$ cat config.mk
export PLATFORM = ihp-sg13g2
export DESIGN_NAME = instruction_encode_unit
export DESIGN_NICKNAME = d
export VERILOG_FILES = /design/src/rtl/instruction_encode_unit.sv
export SDC_FILE = /design/constraint.sdc
export NUM_CORES = 1
export LEC_CHECK = 0
export ABC_CLOCK_PERIOD_IN_PS = 1440
export BUFFER_PORTS_ARGS = -buffer_cell sg13g2_buf_2
export CORE_ASPECT_RATIO = 0.9
export CORE_MARGIN = 20
export CORE_UTILIZATION = 57
export DETAILED_ROUTE_END_ITERATION = 16
export PLACE_DENSITY_LB_ADDON = 0.12
export RECOVER_POWER = 50
export SLEW_MARGIN = 20
export SYNTH_ARGS = -nofsm -noshare
export SYNTH_HDL_FRONTEND = slang
export SYNTH_SLANG_ARGS = --single-unit
$ cat constraint.sdc
create_clock -name clk -period 1.44 [get_ports clk]
set_clock_uncertainty 0.05 [all_clocks]
set_input_delay 0.288 -clock clk [delete_from_list [all_inputs] [get_ports clk]]
set_output_delay 0.288 -clock clk [all_outputs]
set_load 0.01 [all_outputs]
$ cat src/rtl/instruction_encode_unit.sv
// Encodes arithmetic requests into 16-bit instruction words and queues them
// in a small FIFO for an instruction-memory writer at sequential addresses.
module instruction_encode_unit #(
    parameter int DEPTH   = 4,
    parameter int IMEM_AW = 8
) (
    input  logic                       clk,
    input  logic                       rst,
    input  logic                       req_valid,
    input  logic [1:0]                 req_op,
    input  logic [12:0]                req_addr,
    output logic                       req_ready,
    input  logic                       flush,
    output logic                       out_valid,
    input  logic                       out_ready,
    output logic [15:0]                out_instr,
    output logic [IMEM_AW-1:0]         out_waddr,
    output logic                       wrap,
    output logic [$clog2(DEPTH):0]     level
);

    localparam int PW = $clog2(DEPTH);
    localparam int LW = PW + 1;
    localparam logic [LW-1:0] FULL = LW'(DEPTH);

    logic [15:0]   mem [DEPTH];
    logic [PW-1:0] rd_ptr;
    logic [PW-1:0] wr_ptr;
    logic          push;
    logic          pop;

    // Handshake decode; flush suppresses both sides of the transfer.
    assign req_ready = (level < FULL);
    assign out_valid = (level != '0);
    assign push      = req_valid && req_ready && !flush;
    assign pop       = out_valid && out_ready && !flush;

    // Head word drives the output; zero while the FIFO is empty.
    assign out_instr = out_valid ? mem[rd_ptr] : 16'h0000;

    // Storage array needs no reset; only valid entries are ever exposed.
    always_ff @(posedge clk) begin
        if (push) begin
            mem[wr_ptr] <= {req_addr, 1'b0, req_op};
        end
    end

    // Pointer, occupancy, write-address and wrap-pulse state.
    always_ff @(posedge clk or posedge rst) begin
        if (rst) begin
            rd_ptr    <= '0;
            wr_ptr    <= '0;
            level     <= '0;
            out_waddr <= '0;
            wrap      <= 1'b0;
        end else if (flush) begin
            rd_ptr    <= '0;
            wr_ptr    <= '0;
            level     <= '0;
            out_waddr <= '0;
            wrap      <= 1'b0;
        end else begin
            if (push) begin
                wr_ptr <= wr_ptr + 1'b1;
            end
            if (pop) begin
                rd_ptr    <= rd_ptr + 1'b1;
                out_waddr <= out_waddr + 1'b1;
            end
            wrap <= pop && (out_waddr == '1);
            if (push && !pop) begin
                level <= level + 1'b1;
            end else if (pop && !push) begin
                level <= level - 1'b1;
            end
        end
    end

endmodule

$ cat ihp-sg13g2_excerpts/config.mk
# From ihp-sg13g2/config.mk (excerpt)
# The design's config.mk overrides what is set with ?=.
export DONT_USE_CELLS += \
sg13g2_lgcp_1 \
sg13g2_sighold \
sg13g2_slgcp_1 \
sg13g2_dfrbp_2
export IO_PLACER_V ?= Metal2
export IO_PLACER_H ?= Metal3
export CORE_MARGIN ?= 17.5
export PLACE_DENSITY ?= 0.65
export MIN_ROUTING_LAYER    ?= Metal2
export MAX_ROUTING_LAYER    ?= Metal5
$ cat ihp-sg13g2_excerpts/tech.lef
# From ihp-sg13g2/lef/sg13g2_tech.lef (excerpt)
LAYER Metal2
  TYPE ROUTING ;
  DIRECTION VERTICAL ;
  PITCH 0.48 ;
  WIDTH 0.20 ;
END Metal2
LAYER Metal3
  TYPE ROUTING ;
  DIRECTION HORIZONTAL ;
  PITCH 0.42 ;
  WIDTH 0.20 ;
END Metal3
LAYER Metal4
  TYPE ROUTING ;
  DIRECTION VERTICAL ;
  PITCH 0.48 ;
  WIDTH 0.20 ;
END Metal4
LAYER Metal5
  TYPE ROUTING ;
  DIRECTION HORIZONTAL ;
  PITCH 0.42 ;
  WIDTH 0.20 ;
END Metal5
# From ihp-sg13g2/lef/sg13g2_stdcell.lef (excerpt)
SITE CoreSite
  CLASS CORE ;
  SIZE 0.48 BY 3.78 ;
END CoreSite
$ cat ihp-sg13g2_excerpts/setRC.tcl
# From ihp-sg13g2/setRC.tcl (excerpt)
# Resistance in kohm and capacitance in pF, per um of wire. Final timing uses extracted values instead.
set_layer_rc -layer Metal2 -resistance 2.53519E-03 -capacitance 1.69121E-04
set_layer_rc -layer Metal3 -resistance 1.54329E-03 -capacitance 1.82832E-04
set_layer_rc -layer Metal4 -resistance 6.31424E-04 -capacitance 1.66454E-04
set_layer_rc -layer Metal5 -resistance 6.84051E-04 -capacitance 8.57431E-05
set_wire_rc -signal -resistance 2.07259E-03 -capacitance 1.73072E-04
set_wire_rc -clock -resistance 2.48603E-03 -capacitance 1.44812E-04
$ cat ihp-sg13g2_excerpts/cells.lib
/* An excerpt, not the whole library; the values are those that the flow read. It holds, for a
   selection of cell families, the type with the most instances after synthesis of run 1. Some cells
   of the worst setup path after synthesis of run 1 are included. Delay tables are given for some
   arcs of that path, cut to the rows and columns near its slews and loads. Further tables are
   examples, with their first few index points only. Other cells, attributes and tables are omitted.
   */
/* ihp-sg13g2/lib/sg13g2_stdcell_typ_1p20V_25C.lib */
library (sg13g2_stdcell_typ_1p20V_25C) {
  delay_model : table_lookup;
  capacitive_load_unit (1,pf);
  leakage_power_unit : "1pW";
  time_unit : "1ns";
  voltage_unit : "1V";
  input_threshold_pct_fall : 50;
  input_threshold_pct_rise : 50;
  nom_temperature : 25;
  nom_voltage : 1.2;
  output_threshold_pct_fall : 50;
  output_threshold_pct_rise : 50;
  slew_lower_threshold_pct_fall : 20;
  slew_lower_threshold_pct_rise : 20;
  slew_upper_threshold_pct_fall : 80;
  slew_upper_threshold_pct_rise : 80;
  operating_conditions (sg13g2_stdcell_typ_1p20V_25C) {
    process : 1;
    temperature : 25;
    voltage : 1.2;
  }
  lu_table_template (TIMING_DELAY_7x7ds1) {
    variable_1 : input_net_transition;
    variable_2 : total_output_net_capacitance;
  }
  power_lut_template (passive_POWER_7x1ds1) {
    variable_1 : input_transition_time;
  }
  cell (sg13g2_and2_1) {
    area : 9.072;
    cell_leakage_power : 137.61;
    pin (X) {
      direction : "output";
      function : "(A*B)";
      timing () {
        related_pin : "A";
        timing_sense : positive_unate;
        timing_type : combinational;
        cell_fall (TIMING_DELAY_7x7ds1) {
          index_1 ("0.0186, 0.0966");
          index_2 ("0.001, 0.0234, 0.039");
          values ( \
            "0.0563805, 0.112298, 0.147222", \
            "0.0899375, 0.147249, 0.182314" \
          );
        }
      }
    }
    pin (A) {
      direction : "input";
      capacitance : 0.00254256;
    }
    pin (B) {
      direction : "input";
      capacitance : 0.00253612;
    }
  }
  cell (sg13g2_buf_2) {
    area : 9.072;
    pin (X) {
      direction : "output";
      function : "A";
      timing () {
        related_pin : "A";
        timing_sense : positive_unate;
        timing_type : combinational;
        cell_fall (TIMING_DELAY_7x7ds1) {
          index_1 ("0.0186, 0.0966");
          index_2 ("0.001, 0.0468, 0.078");
          values ( \
            "0.0610477, 0.122568, 0.157706", \
            "0.0973287, 0.160149, 0.195372" \
          );
        }
      }
    }
    pin (A) {
      direction : "input";
      capacitance : 0.00261926;
    }
  }
  cell (sg13g2_dfrbpq_1) {
    area : 48.9888;
    cell_leakage_power : 510.516;
    pin (Q) {
      direction : "output";
      function : "IQ";
      timing () {
        related_pin : "CLK";
        timing_sense : non_unate;
        timing_type : rising_edge;
        cell_fall (TIMING_DELAY_7x7ds1) {
          index_1 ("0.0186, 0.0966, 0.174");
          index_2 ("0.001, 0.0234, 0.039");
          values ( \
            "0.154285, 0.209118, 0.243731", \
            "0.191894, 0.246853, 0.281603", \
            "0.217177, 0.272107, 0.306819" \
          );
        }
      }
    }
    pin (CLK) {
      direction : "input";
      capacitance : 0.00276968;
      internal_power () {
        rise_power (passive_POWER_7x1ds1) {
          index_1 ("0.0186, 0.0966");
          values ( \
            "0.0110468, 0.0106605" \
          );
        }
      }
    }
    pin (D) {
      direction : "input";
      capacitance : 0.00141962;
    }
    pin (RESET_B) {
      direction : "input";
      capacitance : 0.00508666;
    }
    ff (IQ,IQN) {
      clear : "RESET_B'";
      clocked_on : "CLK";
      next_state : "D";
    }
  }
  cell (sg13g2_mux2_1) {
    area : 18.144;
    cell_leakage_power : 246.339;
    pin (X) {
      direction : "output";
      function : "(!S*A0)+(S*A1)";
    }
    pin (A0) {
      direction : "input";
      capacitance : 0.00278055;
    }
    pin (A1) {
      direction : "input";
      capacitance : 0.00288461;
    }
    pin (S) {
      direction : "input";
      capacitance : 0.00505031;
    }
  }
  cell (sg13g2_nor2_1) {
    area : 7.2576;
    cell_leakage_power : 82.9235;
    pin (Y) {
      direction : "output";
      function : "!(A+B)";
    }
    pin (A) {
      direction : "input";
      capacitance : 0.00304068;
    }
    pin (B) {
      direction : "input";
      capacitance : 0.00291906;
    }
  }
  cell (sg13g2_nor3_2) {
    area : 16.3296;
    pin (Y) {
      direction : "output";
      function : "!(A+B+C)";
      timing () {
        related_pin : "B";
        timing_sense : negative_unate;
        timing_type : combinational;
        cell_rise (TIMING_DELAY_7x7ds1) {
          index_1 ("0.0186, 0.0966, 0.174");
          index_2 ("0.001, 0.0468, 0.078");
          values ( \
            "0.0646975, 0.269395, 0.406645", \
            "0.0892436, 0.298488, 0.43628", \
            "0.103805, 0.324675, 0.46273" \
          );
        }
      }
    }
    pin (A) {
      direction : "input";
      capacitance : 0.00575969;
    }
    pin (B) {
      direction : "input";
      capacitance : 0.0057518;
    }
    pin (C) {
      direction : "input";
      capacitance : 0.00557185;
    }
  }
}
Word-level counts from Yosys, hierarchy flattened
Memory sizes are Yosys's and may differ from the RTL's.
Index checks and enable logic that the tools add are counted.
{"block": "totals", "reg_bits": 16, "latchBits": 0, "ram_bits": 60, "romBits": 0, "in_bits": 20, "output_inout_bits": 30, "memories": 1}
{"memory": "mem", "words": 4, "width": 15, "rd": 1, "rd_clocked_by_memory_dff": 0, "write_ports": 1, "line_no": "26", "text": "logic [15:0] mem [DEPTH];"}
{"block": "op_classes", "add_sub_neg": 5, "mul": 0, "div_mod_pow": 0, "magnitude_cmp": 1, "eq_ne": 1, "n_shift": 0, "n_mux": 13, "bitwise_logic": 0, "n_reduce_logical": 14}
{"cell": "16-bit two-way mux", "n": 1}
{"cell": "8-bit two-way mux", "n": 2}
{"cell": "3-bit two-way mux", "n": 3}
{"cell": "8-bit by 1-bit adder with 8-bit output, second input constant", "n": 1}
{"cell": "8-bit == test, second input constant", "n": 1}
{"cell": "2-bit two-way mux", "n": 4}
{"cell": "1-bit logical AND", "n": 7}
{"cell": "3-bit nonzero test", "n": 2}
{"cell": "2-bit by 1-bit adder with 2-bit output, second input constant", "n": 2}
{"cell": "2-bit nonzero test", "n": 2}
{"cell": "3-bit by 1-bit adder with 3-bit output, second input constant", "n": 1}
{"cell": "1-bit logical NOT", "n": 3}
{"cell": "3-bit < comparator, second input constant", "n": 1}
{"cell": "1-bit two-way mux", "n": 3}
{"cell": "3-bit by 1-bit subtractor with 3-bit output, second input constant", "n": 1}

Logic depth before layout (Yosys ltp)
Gate-level depths: netlist of run 1.
{"block": "depth", "word_depth": 8, "mapped_depth": 7, "mapped_depth_nobuf": 5}

Worst setup path after synthesis of run 1
Ideal clock, no wire load.
{"block": "synth_path", "kind": "flip-flop to output port", "from": "register level[0]", "to": "output out_instr[10]", "arrival_ps": 833, "required_ps": 1102, "setup_slack_ps": 269, "stages_incl_launch_ff": 7, "n_path_buf": 3, "cell_sequence": "dfrbpq_1 buf_4 nor3_2 inv_1 buf_2 buf_2 and2_1"}
{"block": "synth_via", "elab_chain_cells": 2}
{"element": "start: declaration", "line_no": "19", "text": "output logic [$clog2(DEPTH):0] level"}
{"element": "start signal: assignment", "line_no": "72", "text": "level <= level + 1'b1;"}
{"element": "start signal: assignment", "line_no": "74", "text": "level <= level - 1'b1;"}
{"element": "3-bit nonzero test", "line_no": "34", "text": "assign out_valid = (level != '0);"}
{"element": "net out_valid", "line_no": "14", "text": "output logic out_valid,"}
{"element": "16-bit two-way mux", "line_no": "39", "text": "assign out_instr = out_valid ? mem[rd_ptr] : 16'h0000;"}
{"element": "end: declaration", "line_no": "16", "text": "output logic [15:0] out_instr,"}
The timed path passes the listed nets, and every way through them passes these cells.

Final worst setup path of run 1
{"block": "layout_path", "from": "register rd_ptr[0]", "to": "output out_instr[6]"}
{"block": "layout_via", "elab_chain_cells": 2}
{"element": "start: declaration", "line_no": "27", "text": "logic [PW-1:0] rd_ptr;"}
{"element": "start signal: assignment", "line_no": "67", "text": "rd_ptr <= rd_ptr + 1'b1;"}
{"element": "memory 4 x 15 bit"}
{"element": "16-bit two-way mux", "line_no": "39"}
No other way between the ends.

The excerpt's cells in the synthesized netlist of run 1
{"lib_cell": "dfrbpq_1", "n": 76, "total_area_um2": 3723.1}
{"lib_cell": "mux2_1", "n": 50, "total_area_um2": 907.2}
{"lib_cell": "and2_1", "n": 15, "total_area_um2": 136.1}
{"lib_cell": "nor2_1", "n": 15, "total_area_um2": 108.9}
{"lib_cell": "buf_2", "n": 3, "total_area_um2": 27.2}
{"lib_cell": "nor3_2", "n": 1, "total_area_um2": 16.3}
{"lib_cell": "other types (28)", "n": 95, "total_area_um2": 1627.4}
{"lib_cell": "all cells", "n": 255, "total_area_um2": 6546.3}

Slew, load and delay along the worst setup path after synthesis of run 1
Ideal clock, no wire load.
{"block": "synth_path_start", "kind": "flip-flop to output port", "launch_clk_at_ns": 0.0000}
{"lib_cell": "dfrbpq_1", "arc": "CLK to Q", "edges": "rise to fall", "in_slew_ns": 0.0000, "fanout": 2, "output_load_pF": 0.0136, "arc_delay_ns": 0.1760}
{"lib_cell": "buf_4", "arc": "A to X", "edges": "fall to fall", "in_slew_ns": 0.0505, "fanout": 9, "output_load_pF": 0.0322, "arc_delay_ns": 0.0994}
{"lib_cell": "nor3_2", "arc": "B to Y", "edges": "fall to rise", "in_slew_ns": 0.0399, "fanout": 6, "output_load_pF": 0.0206, "arc_delay_ns": 0.1595}
{"lib_cell": "inv_1", "arc": "A to Y", "edges": "rise to fall", "in_slew_ns": 0.1709, "fanout": 2, "output_load_pF": 0.0054, "arc_delay_ns": 0.0699}
{"lib_cell": "buf_2", "arc": "A to X", "edges": "fall to fall", "in_slew_ns": 0.0498, "fanout": 10, "output_load_pF": 0.0264, "arc_delay_ns": 0.1100}
{"lib_cell": "buf_2", "arc": "A to X", "edges": "fall to fall", "in_slew_ns": 0.0531, "fanout": 10, "output_load_pF": 0.0329, "arc_delay_ns": 0.1203}
{"lib_cell": "and2_1", "arc": "A to X", "edges": "fall to fall", "in_slew_ns": 0.0624, "fanout": 1, "output_load_pF": 0.0100, "arc_delay_ns": 0.0980}
{"block": "synth_path_end", "arrival_ns": 0.8332, "required_ns": 1.1020, "setup_slack_ns": 0.2688}

==> summary.txt, run 1 <==
Floorplanning
  • Core box area: 11100 um2
  • Rows: 26
  • Starting Density: 0.591
  • I/O Pins: 50
  • Total die area: between 20000 and 25000 um2
  • Die Height: 142 um
  • N_taps: 0
  • Die X: 153 um

Critical path
  • Setup crit end kind: output port
  • Critical Path RT: 1.10 ns
  • Start of the worst register-to-register path: level[2]$_DFFE_PP0P_
  • RR Endpoint: mem[2][8]$_DFFE_PP_
  • Crit path kind: flip-flop to output port
  • CP Launch Point: rd_ptr[0]$_DFFE_PP0P_
  • R2R setup slack: 0.11 ns
  • CP Launch Type: flip-flop
  • Crit path to: out_instr[6]
  • Worst R2R Path Depth: 7
  • CP max FO: 7
  • Critical path arrival: 1.07 ns

STA
  • Worst slew pin tran: 0.263 ns
  • Final Hold Viols: 0
  • Final worst slack: 0.0328 ns
  • Final setup viols: 0
  • Slew HR: 0.895
  • Hold_ws: roughly 0.08 ns
  • Max-slew violation count: 0
  • Max-fanout violation count: 1
  • RSZ-0062 raised after global routing: true
  • Max frequency: 711 MHz
  • Fin crit period: 1.41 ns
  • Fin crit share: 0.977

Placed design
  • GP Congestion: 0.488
  • Port-buffer cells: 48
  • Place WS: between 0.15 and 0.2 ns
  • HPWL Detailed: 7640 um

Layout
  • Fillcell total: 504
  • Multi-input logic area: 2470 um2
  • Share of cells above drive strength 1: 0.207
  • Fin nets: 415
  • Area Overhead vs Synth: 19.4%
  • FF+latch area: 3730 um2
  • Ant diodes: 0

Yosys
  • Post-Syn Area: 6550 um2
  • Mapped Cells: 255
  • Sequential share of the synthesized area: 0.569
  • YS warnings: 1
  • Post-synthesis cell type with the largest combined area: dfrbpq_1
  • Synth area leaders: dfrbpq_1, mux2_1, mux4_1
  • Top cell type's share of synthesized area: 0.569
  • Syn Area/Cell: 25.7 um2
  • Synth unique cells: 34
  • Yosys reg bits: 76

Pwr
  • P_leak: about 250 nW
  • P per Cell Area: 787 nW/um2
  • Worst VDD drop: 5.71 mV

Global routing
  • Initial antenna violation count: 0
  • GRT overflow: 0
  • Largest net degree at the start of global routing: 17
  • First-pass GRT wire length: 15700 um
  • Number of global-route vias before repair: 2350
  • Total GRT Usage: 0.0655

Drt
  • # DRC: 0
  • Detail Route Antenna Nets: 0
  • DR vias/cell: between 5 and 6
  • Wire length on Metal2: 5450 um
  • Total Wirelength: 10000 um
  • Detailed Routing Iterations Pass 1: 4
  • Total number of vias: approximately 2100
  • Top layer in use: Metal4
  • Metal3 WL: 4470 um
  • Metal4 wire length: between 80 and 90 um
  • Avg WL per Cell: 25.2 um
  • Drt first-iter violations: 74

Outcome
  • Status: complete, but fails checks
  • Failing checks: max-fanout violations

Clock network
  • Maximum root-to-sink buffer count: 2
  • Clock Sink Count: 76
  • Clock latency on the worst-skew pair: 0.33 ns
  • CTS tree: done
  • Cts hold-fix bufs: 0
  • Reg clk slew, reported paths: 0.03 ns
  • Root Buffer: buf_4
  • CTS buffer count: 17
  • H-Tree Depth: 4

Hold path
  • Hold Crit Class: primary input to flip-flop

Job
  • Max_cap viols: 0
-- stage by stage --
step           setup TNS, ns  instances  power (W)   util  instance area, um2
2_1_floorplan              0        314    0.00448      -                6970
3_3_place_gp               0        371    0.00475  0.665                7380
3_5_place_dp               0        371    0.00478  0.665                7380
4_1_cts                    0        393    0.00620  0.708                7850
5_1_grt              -0.0771        397    0.00639  0.705                7820
6_report                   0        397    0.00615  0.705                7820
-- per-layer routing --
layer | GRT usage | vias up
Metal3 | 0.105 | 14
Metal1 | - | 1201
Metal4 | 0 | 0
Metal2 | 0.165 | 931
Metal5 | 0 | -
-- power by group --
group | switching (W) | internal, W
Combinational | 0.000366 | 0.000658
Sequential | 0.000190 | 0.00356
Clock | 0.000536 | 0.000844
-- cells by family (layout without fill, tap and decap cells) --
family | count (synthesis) | after routing | share of synthesized area
compound gates | 7 | 7 | 0.0108
xor+xnor | 14 | 14 | 0.0310
buf+inv | 25 | 108 | 0.0479
other cells | 2 | 61 | 0.00222
mux | 75 | 75 | 0.256
simple gates | 56 | 56 | 0.0829
flops | 76 | 76 | 0.569
-- flip-flops by register name (all words and copies together) (netlist names) --
| name | flops |
|---|---|
| wr_ptr | 2 |
| rd_ptr | 2 |
| wrap | 1 |
| out_waddr | 8 |
| level | 3 |
| mem | 60 |
-- cell usage after synthesis --
cell type  number
buf_2           3
nor2b_2         1
tiehi           1
mux2_1         50
xor2_1          5
nor3_2          1
nor3_1          3
nand4_1         2
nand2b_1        1
dfrbpq_1       76
buf_1           3
nor4_2          3
o21ai_1         2
and4_1          2
mux4_1         15
and3_1          1
mux2_2         10
inv_1           6
nand2_1         5
xnor2_1         9
nor4_1          1
nand3_1         2
tielo           1
nor2_1         15
nor2b_1         3
a22oi_1         2
a21oi_1         2
buf_4           5
and2_1         15
buf_8           6
inv_2           1
a21o_1          1
inv_4           1
nand2_2         1
-- worst min path at each step --
stage	slack [ns]	start	cells past startpoint	to
after CTS	0.07	flush	2	rd_ptr[0]$_DFFE_PP0P_
after global routing	0.07	flush	2	rd_ptr[0]$_DFFE_PP0P_
after global placement	0.26	mem[2][3]$_DFFE_PP_	1	mem[2][3]$_DFFE_PP_
final	0.08	flush	2	rd_ptr[0]$_DFFE_PP0P_
after floorplan	0.25	mem[1][10]$_DFFE_PP_	1	mem[1][10]$_DFFE_PP_
after detailed placement	0.26	mem[1][10]$_DFFE_PP_	1	mem[1][10]$_DFFE_PP_
-- what timing repair did --
| action | CTS | global route |
|---|---|---|
| setup endpoints to repair | 16 | 15 |
| setup buffers | 1 | 4 |
| pin swaps | 1 | 1 |
| resized for setup | 11 | 0 |
-- layout by cell type, fill, tap and decap left out, types with 6 or more instances in the layout --
cell and count:
and2_1 15, buf_1 32, buf_2 40, buf_4 6, buf_8 18, dfrbpq_1 73, inv_1 9, mux2_1 50
mux2_2 10, mux4_1 15, nand2_1 6, nor2_1 15, tiehi 60, xnor2_1 9
-- cell type report --
| type | count | area share |
|---|---|---|
| Inverter | 8 | 0.00673 |
| Clock buffer | 17 | 0.0501 |
| Timing Repair Buffer | 79 | 0.0914 |
| Sequential cell | 76 | 0.477 |
| Multi-Input combinational cell | 152 | 0.315 |
| Tie cell | 61 | 0.0566 |
| Clock inverter | 4 | 0.00278 |
-- worst max-delay path, stage by stage, from the launching register on --
cell and delay [ns]:
dfrbpq_2 0.22, buf_8 0.12, mux4_1 0.24, and2_1 0.08
buf_2 0.08
No activity file was read; power rests on OpenSTA's default activity.
==> run 2: changes to the inputs <==
--- a/config.mk
+++ b/config.mk
@@ -9,7 +9,7 @@
 export BUFFER_PORTS_ARGS = -buffer_cell sg13g2_buf_2
 export CORE_ASPECT_RATIO = 0.9
 export CORE_MARGIN = 20
-export CORE_UTILIZATION = 57
+export CORE_UTILIZATION = 35
 export DETAILED_ROUTE_END_ITERATION = 16
 export PLACE_DENSITY_LB_ADDON = 0.12
 export RECOVER_POWER = 50
==> summary.txt, run 2 (synthesized netlist as in run 1, its figures left out) <==
Floorplanning
  • Rows: 33 (+27%)
  • Die X: 184 um (+20%)
  • Total die area: 31300 um2 (+44%)
  • Die Height: 170 um (+20%)
  • Core box area: 18000 um2 (+62%)
  • N_taps: 0 (unchanged)
  • I/O Pins: 50 (unchanged)
  • Starting Density: 0.364 (-0.226)

Clock network
  • CTS buffer count: 17 (unchanged)
  • Maximum root-to-sink buffer count: 2 (unchanged)
  • Clock latency on the worst-skew pair: 0.29 ns (-0.04 ns)
  • H-Tree Depth: 4 (unchanged)
  • Cts hold-fix bufs: 0 (unchanged)
  • Reg clk slew, reported paths: 0.03 ns (about the same)
  • Clock Sink Count: 76 (unchanged)
  • CTS tree: done
  • Root Buffer: buf_8

Critical path
  • CP Launch Type: flip-flop
  • Setup crit end kind: output port
  • Crit-path cells: buf_4, mux4_1, and2_1, buf_2
  • Critical path arrival: 1.03 ns (-0.04 ns)
  • Slowest stage delay, CP: 0.24 ns (about the same)
  • Worst path top cell family by delay: multiplexers
  • CP max FO: 3 (-4)
  • Crit path kind: flip-flop to output port
  • WP buf/inv: 2 (unchanged)
  • Critical Path RT: 1.10 ns (about the same)
  • Crit-path slowest cell: mux4_1

STA
  • Worst slew pin tran: 0.273 ns (+0.00982 ns)
  • Max-slew violation count: 0 (unchanged)
  • Fin Setup TNS: 0 ns (unchanged)
  • Max frequency: 731 MHz (+2.9%)
  • RSZ-0062 raised after global routing: false
  • Final setup viols: 0 (unchanged)
  • Max-fanout violation count: 1 (unchanged)
  • Fin crit period: 1.37 ns (-0.0400 ns)
  • Final Hold Viols: 0 (unchanged)
  • Fin crit share: 0.949 (-0.0278)
  • Slew HR: 0.891 (-0.00392)

Drt
  • Total Wirelength: 10900 um (+9.3%)
  • Drt first-iter violations: 51 (-31%)
  • Detailed Routing Iterations Pass 1: 4 (unchanged)
  • # DRC: 0 (unchanged)
  • DR vias/cell: 5.34 (-1.2%)
  • Avg WL per Cell: 27.6 um (+9.6%)
  • Detail Route Antenna Nets: 0 (unchanged)
  • Total number of vias: 2114 (-1.5%)

Placed design
  • Port-buffer cells: 48 (unchanged)
  • GP Congestion: 0.492 (+0.88%)
  • DP Cell Count: 371 (unchanged)
  • HPWL Detailed: 8010 um (+4.9%)

Global routing
  • Initial antenna violation count: 0 (unchanged)
  • Total GRT Usage: 0.0504 (-0.0151)
  • First-pass GRT wire length: 17000 um (+8.7%)
  • GR Util Metal2: 0.122 (-0.0436)
  • Global routing usage on Metal4: 0 (unchanged)
  • GRT overflow: 0 (unchanged)
  • Number of global-route vias before repair: 2450 (+4.3%)
  • Largest net degree at the start of global routing: 17 (unchanged)
  • Grt peak-use layer: Metal2
  • Global Route Metal3 Usage: 0.0841 (-0.0207)

Layout
  • Fin nets: 414 (-0.24%)
  • Top flop regs: mem (60), out_waddr (8), level (3)
  • Area Overhead vs Synth: 25.0%
  • Final core utilization: 0.456 (-0.250)
  • Largest reg by FF count: mem
  • Max reg flops: 60 (unchanged)
  • Most common cell after layout, fill and taps aside: dfrbpq_1
  • Non-filler cells, final: 396 (-0.25%)
  • Share of cells above drive strength 1: 0.210 (+0.00305)
  • Commonest non-fill, non-tap cells in the layout: dfrbpq_1, tiehi, mux2_1
  • Ant diodes: 0 (unchanged)

Pwr
  • Total power: 0.00715 W (+16%)
  • Worst VDD drop: 5.20 mV (-8.9%)
  • P per Cell Area: 874 nW/um2 (+11%)
  • P_leak: 662 nW (+160%)

Outcome
  • Status: complete, but fails checks
  • Failing checks: max-fanout violations

Job
  • Max_cap viols: 0 (unchanged)

Hold path
  • Hold Crit Class: primary input to flip-flop
==> run 2: changes by cell type in the layout (fill, tap and decap cells not counted), sizes merged <==
| cell | change |
|---|---|
| buf | -1 |
==> run 2: per-layer routing <==
layer   part of all wire  wire length (um)
Metal5                 0                 0
Metal4            0.0030                33
Metal3              0.47              5090
Metal2              0.53              5800
==> run 2: area by class of cell <==
type | instances | area, um2
Tie cell | 61 | 443
Sequential cell | 76 | 3730
Fill cell | 1060 | 9780
Inverter | 8 | 56.2
Clock inverter | 4 | 21.8
Timing Repair Buffer | 78 | 704
Clock buffer | 17 | 749
Multi-Input combinational cell | 152 | 2480
==> run 2: what timing repair did <==
action / in CTS / in global routing
resized for setup: 13 / 2
setup endpoints to repair: 16 / 14
setup buffers: 0 / 4
pin swaps: 0 / 1
==> run 2: report_power, final <==
part | internal, W | switching (W)
registers | 0.00356 | 0.000182
logic | 0.000654 | 0.000371
clock network | 0.00167 | 0.000713
==> run 2: final timing paths <==
check,slack (ns),start,to,depth (start not counted)
setup / recovery,0.07,rd_ptr[0]$_DFFE_PP0P_,out_instr[0],4
hold / removal,0.16,req_addr[8],mem[3][10]$_DFFE_PP_,2
setup reg to reg,0.22,level[2]$_DFFE_PP0P_,mem[0][4]$_DFFE_PP_,6
hold reg to reg,0.24,out_waddr[7]$_DFFE_PP0P_,wrap$_DFF_PP0_,1
max in group asynchronous,0.78,rst,wr_ptr[1]$_DFFE_PP0P_,3
min in group asynchronous,0.31,rst,out_waddr[5]$_DFFE_PP0P_,2
==> run 2: metrics by stage <==
stage	area, um2	hold slack [ns]	worst slack (ns)
2_1_floorplan	6970	0.249	0.269
3_3_place_gp	7370	0.236	0.168
3_5_place_dp	7370	0.238	0.145
4_1_cts	8200	0.143	0.0106
5_1_grt	8180	0.141	0.0200
6_report	8180	0.163	0.0728
==> run 3: changes to the inputs <==
--- a/config.mk
+++ b/config.mk
@@ -5,7 +5,7 @@
 export SDC_FILE = /design/constraint.sdc
 export NUM_CORES = 1
 export LEC_CHECK = 0
-export ABC_CLOCK_PERIOD_IN_PS = 1440
+export ABC_CLOCK_PERIOD_IN_PS = 1550
 export BUFFER_PORTS_ARGS = -buffer_cell sg13g2_buf_2
 export CORE_ASPECT_RATIO = 0.9
 export CORE_MARGIN = 20
==> constraint.sdc (replaced) <==
create_clock -name clk -period 1.55 [get_ports clk]
set_clock_uncertainty 0.05 [all_clocks]
set_input_delay 0.31 -clock clk [delete_from_list [all_inputs] [get_ports clk]]
set_output_delay 0.31 -clock clk [all_outputs]
set_load 0.01 [all_outputs]
==> summary.txt, run 3 (synthesized netlist as in run 1, its figures left out) <==
Critical path
  • CP Launch Type: flip-flop
  • CP max FO: 7 (+4)
  • Crit path kind: flip-flop to output port
  • Setup crit end kind: output port
  • Critical Path RT: 1.19 ns (+0.09 ns)
  • Critical path arrival: 1.10 ns (+0.07 ns)
  • CP Launch Point: rd_ptr[0]$_DFFE_PP0P_
  • Start of the worst register-to-register path: level[2]$_DFFE_PP0P_

Layout
  • Max reg flops: 60 (unchanged)
  • Ant diodes: 0 (unchanged)
  • Finished Cell Area: 8100 um2 (-1.1%)
  • Area Overhead vs Synth: 23.7%
  • Largest reg by FF count: mem
  • Multi-input logic area: 2450 um2 (-1.0%)
  • Most common cell after layout, fill and taps aside: dfrbpq_1
  • Fillcell total: 1053 (-0.66%)
  • FF+latch area: 3720 um2 (-0.15%)
  • Commonest non-fill, non-tap cells in the layout: dfrbpq_1, tiehi, mux2_1
  • Share of cells above drive strength 1: 0.194 (-0.0157)
  • Fin nets: 410 (-0.97%)
  • Top flop regs: mem (60), out_waddr (8), level (3)

Floorplanning
  • Die X: 184 um (unchanged)
  • I/O Pins: 50 (unchanged)
  • Core box area: 18000 um2 (unchanged)
  • Starting Density: 0.364 (unchanged)
  • Rows: 33 (unchanged)
  • N_taps: 0 (unchanged)
  • Total die area: 31300 um2 (unchanged)
  • Die Height: 170 um (unchanged)

Drt
  • # DRC: 0 (unchanged)
  • Drt first-iter violations: 99 (+94%)
  • Avg WL per Cell: 27.9 um (+0.98%)
  • Total Wirelength: 10900 um (about the same)
  • Total number of vias: 2162 (+2.3%)
  • Detail Route Antenna Nets: 0 (unchanged)
  • DR vias/cell: 5.52 (+3.3%)
  • Detailed Routing Iterations Pass 1: 4 (unchanged)

Pwr
  • Logic pwr share: 0.140 (-0.003)
  • NetSw: 0.00117 W (-7.4%)
  • Internal power: 0.00545 W (-7.4%)
  • Reg power frac: 0.527 (+0.003)
  • P per Cell Area: 818 nW/um2 (-6.4%)
  • Worst VDD drop: 7.80 mV (+50%)
  • Sw frac: 0.177 (about the same)
  • P_leak: 669 nW (+1.0%)
  • Power share of the clock group: 0.333 (about the same)

Global routing
  • GRT overflow: 0 (unchanged)
  • Total GRT Usage: 0.0503 (-0.0000949)
  • Initial antenna violation count: 0 (unchanged)
  • First-pass GRT wire length: 17100 um (+0.51%)
  • Number of global-route vias before repair: 2513 (+2.6%)
  • Largest net degree at the start of global routing: 17 (unchanged)

Outcome
  • Status: complete, but fails checks
  • Failing checks: max-fanout violations

STA
  • Final setup viols: 0 (unchanged)
  • Final worst slack: 0.0867 ns (+0.0139 ns)
  • Fin crit period: 1.46 ns
  • Max-slew violation count: 0 (unchanged)
  • Fin Setup TNS: 0 ns (unchanged)
  • Final Hold Viols: 0 (unchanged)
  • Hold_ws: 0.186 ns (+0.0228 ns)
  • RSZ-0062 raised after global routing: false
  • Fin crit share: 0.944
  • Worst slew pin tran: 0.312 ns (+0.0390 ns)
  • Max frequency: about 680 MHz
  • Slew HR: 0.876 (-0.0155)
  • Max-fanout violation count: 1 (unchanged)

Clock network
  • Root Buffer: buf_8
  • Clock Sink Count: 76 (unchanged)
  • Cts hold-fix bufs: 0 (unchanged)
  • CTS buffer count: 17 (unchanged)
  • CTS tree: done
  • Clock latency on the worst-skew pair: 0.29 ns (about the same)
  • Maximum root-to-sink buffer count: 2 (unchanged)
  • H-Tree Depth: 4 (unchanged)
  • Reg clk slew, reported paths: 0.03 ns (about the same)

Placed design
  • GP Congestion: 0.491 (-0.14%)
  • Placed cell areas: 7380 um2 (+0.12%)
  • HPWL Detailed: 8230 um (+2.7%)
  • Place WS: 0.208 ns (+0.0632 ns)
  • Port-buffer cells: 48 (unchanged)

Job
  • Max_cap viols: 0 (unchanged)

Hold path
  • Hold Crit Class: primary input to flip-flop
  • Hold Startpoint: req_op[1]
-- run 3: final cells by class --
type	count	area share
flip-flops and latches	76	0.460
clock inverters	4	0.00269
inverters	8	0.00627
tie cells	61	0.0547
multi-input cells	152	0.303
clock buffers	17	0.0925
repair buffers	74	0.0807
-- run 3: per-stage QoR --
step	total power (W)	util	std cells
floorplan	0.00416	-	314
global placement	0.00445	0.411	370
detailed placement	0.00446	0.411	370
CTS	0.00669	0.454	391
global route	0.00687	0.451	392
finish	0.00662	0.451	392
-- run 3: worst paths after layout --
| path | endpoint | slack [ns] | cells past startpoint |
|---|---|---|---|
| max in group asynchronous | out_waddr[7]$_DFFE_PP0P_ | 0.92 | 3 |
| worst min-delay path | mem[3][1]$_DFFE_PP_ | 0.19 | 2 |
| worst min register to register | wrap$_DFF_PP0_ | 0.24 | 1 |
| worst max register to register | mem[3][9]$_DFFE_PP_ | 0.17 | 5 |
| min in group asynchronous | out_waddr[1]$_DFFE_PP0P_ | 0.26 | 2 |
| worst max-delay path | out_instr[15] | 0.09 | 4 |
-- run 3: worst max-delay path, cell delays in order, from the launching register on --
cell and delay (ns):
dfrbpq_2 0.26, buf_8 0.14, mux4_1 0.24, and2_1 0.09, buf_2 0.08
-- run 3: power groups by stage --
stage | Sequential (W) | Clock (W) | Combinational [W]
2_1_floorplan | 0.00344 | 0 | 0.000720
3_3_place_gp | 0.00351 | 0 | 0.000938
3_5_place_dp | 0.00351 | 0 | 0.000944
4_1_cts | 0.00349 | 0.00225 | 0.000954
5_1_grt | 0.00353 | 0.00232 | 0.00102
6_report | 0.00349 | 0.00220 | 0.000928
-- run 3: repair_timing --
item / in CTS / in global routing
setup endpoints to repair: 15 / 15
setup buffers: 0 / 1
pin swaps: 0 / 1
resized for setup: 2 / 2
cloned: 0 / 0
-- run 3: metal layers --
metal   GRT usage  up-vias  wire, um
Metal4          0        0        37
Metal1          -     1188         -
Metal5          0        -         0
Metal2      0.117      970      5590
Metal3     0.0877        4      5300
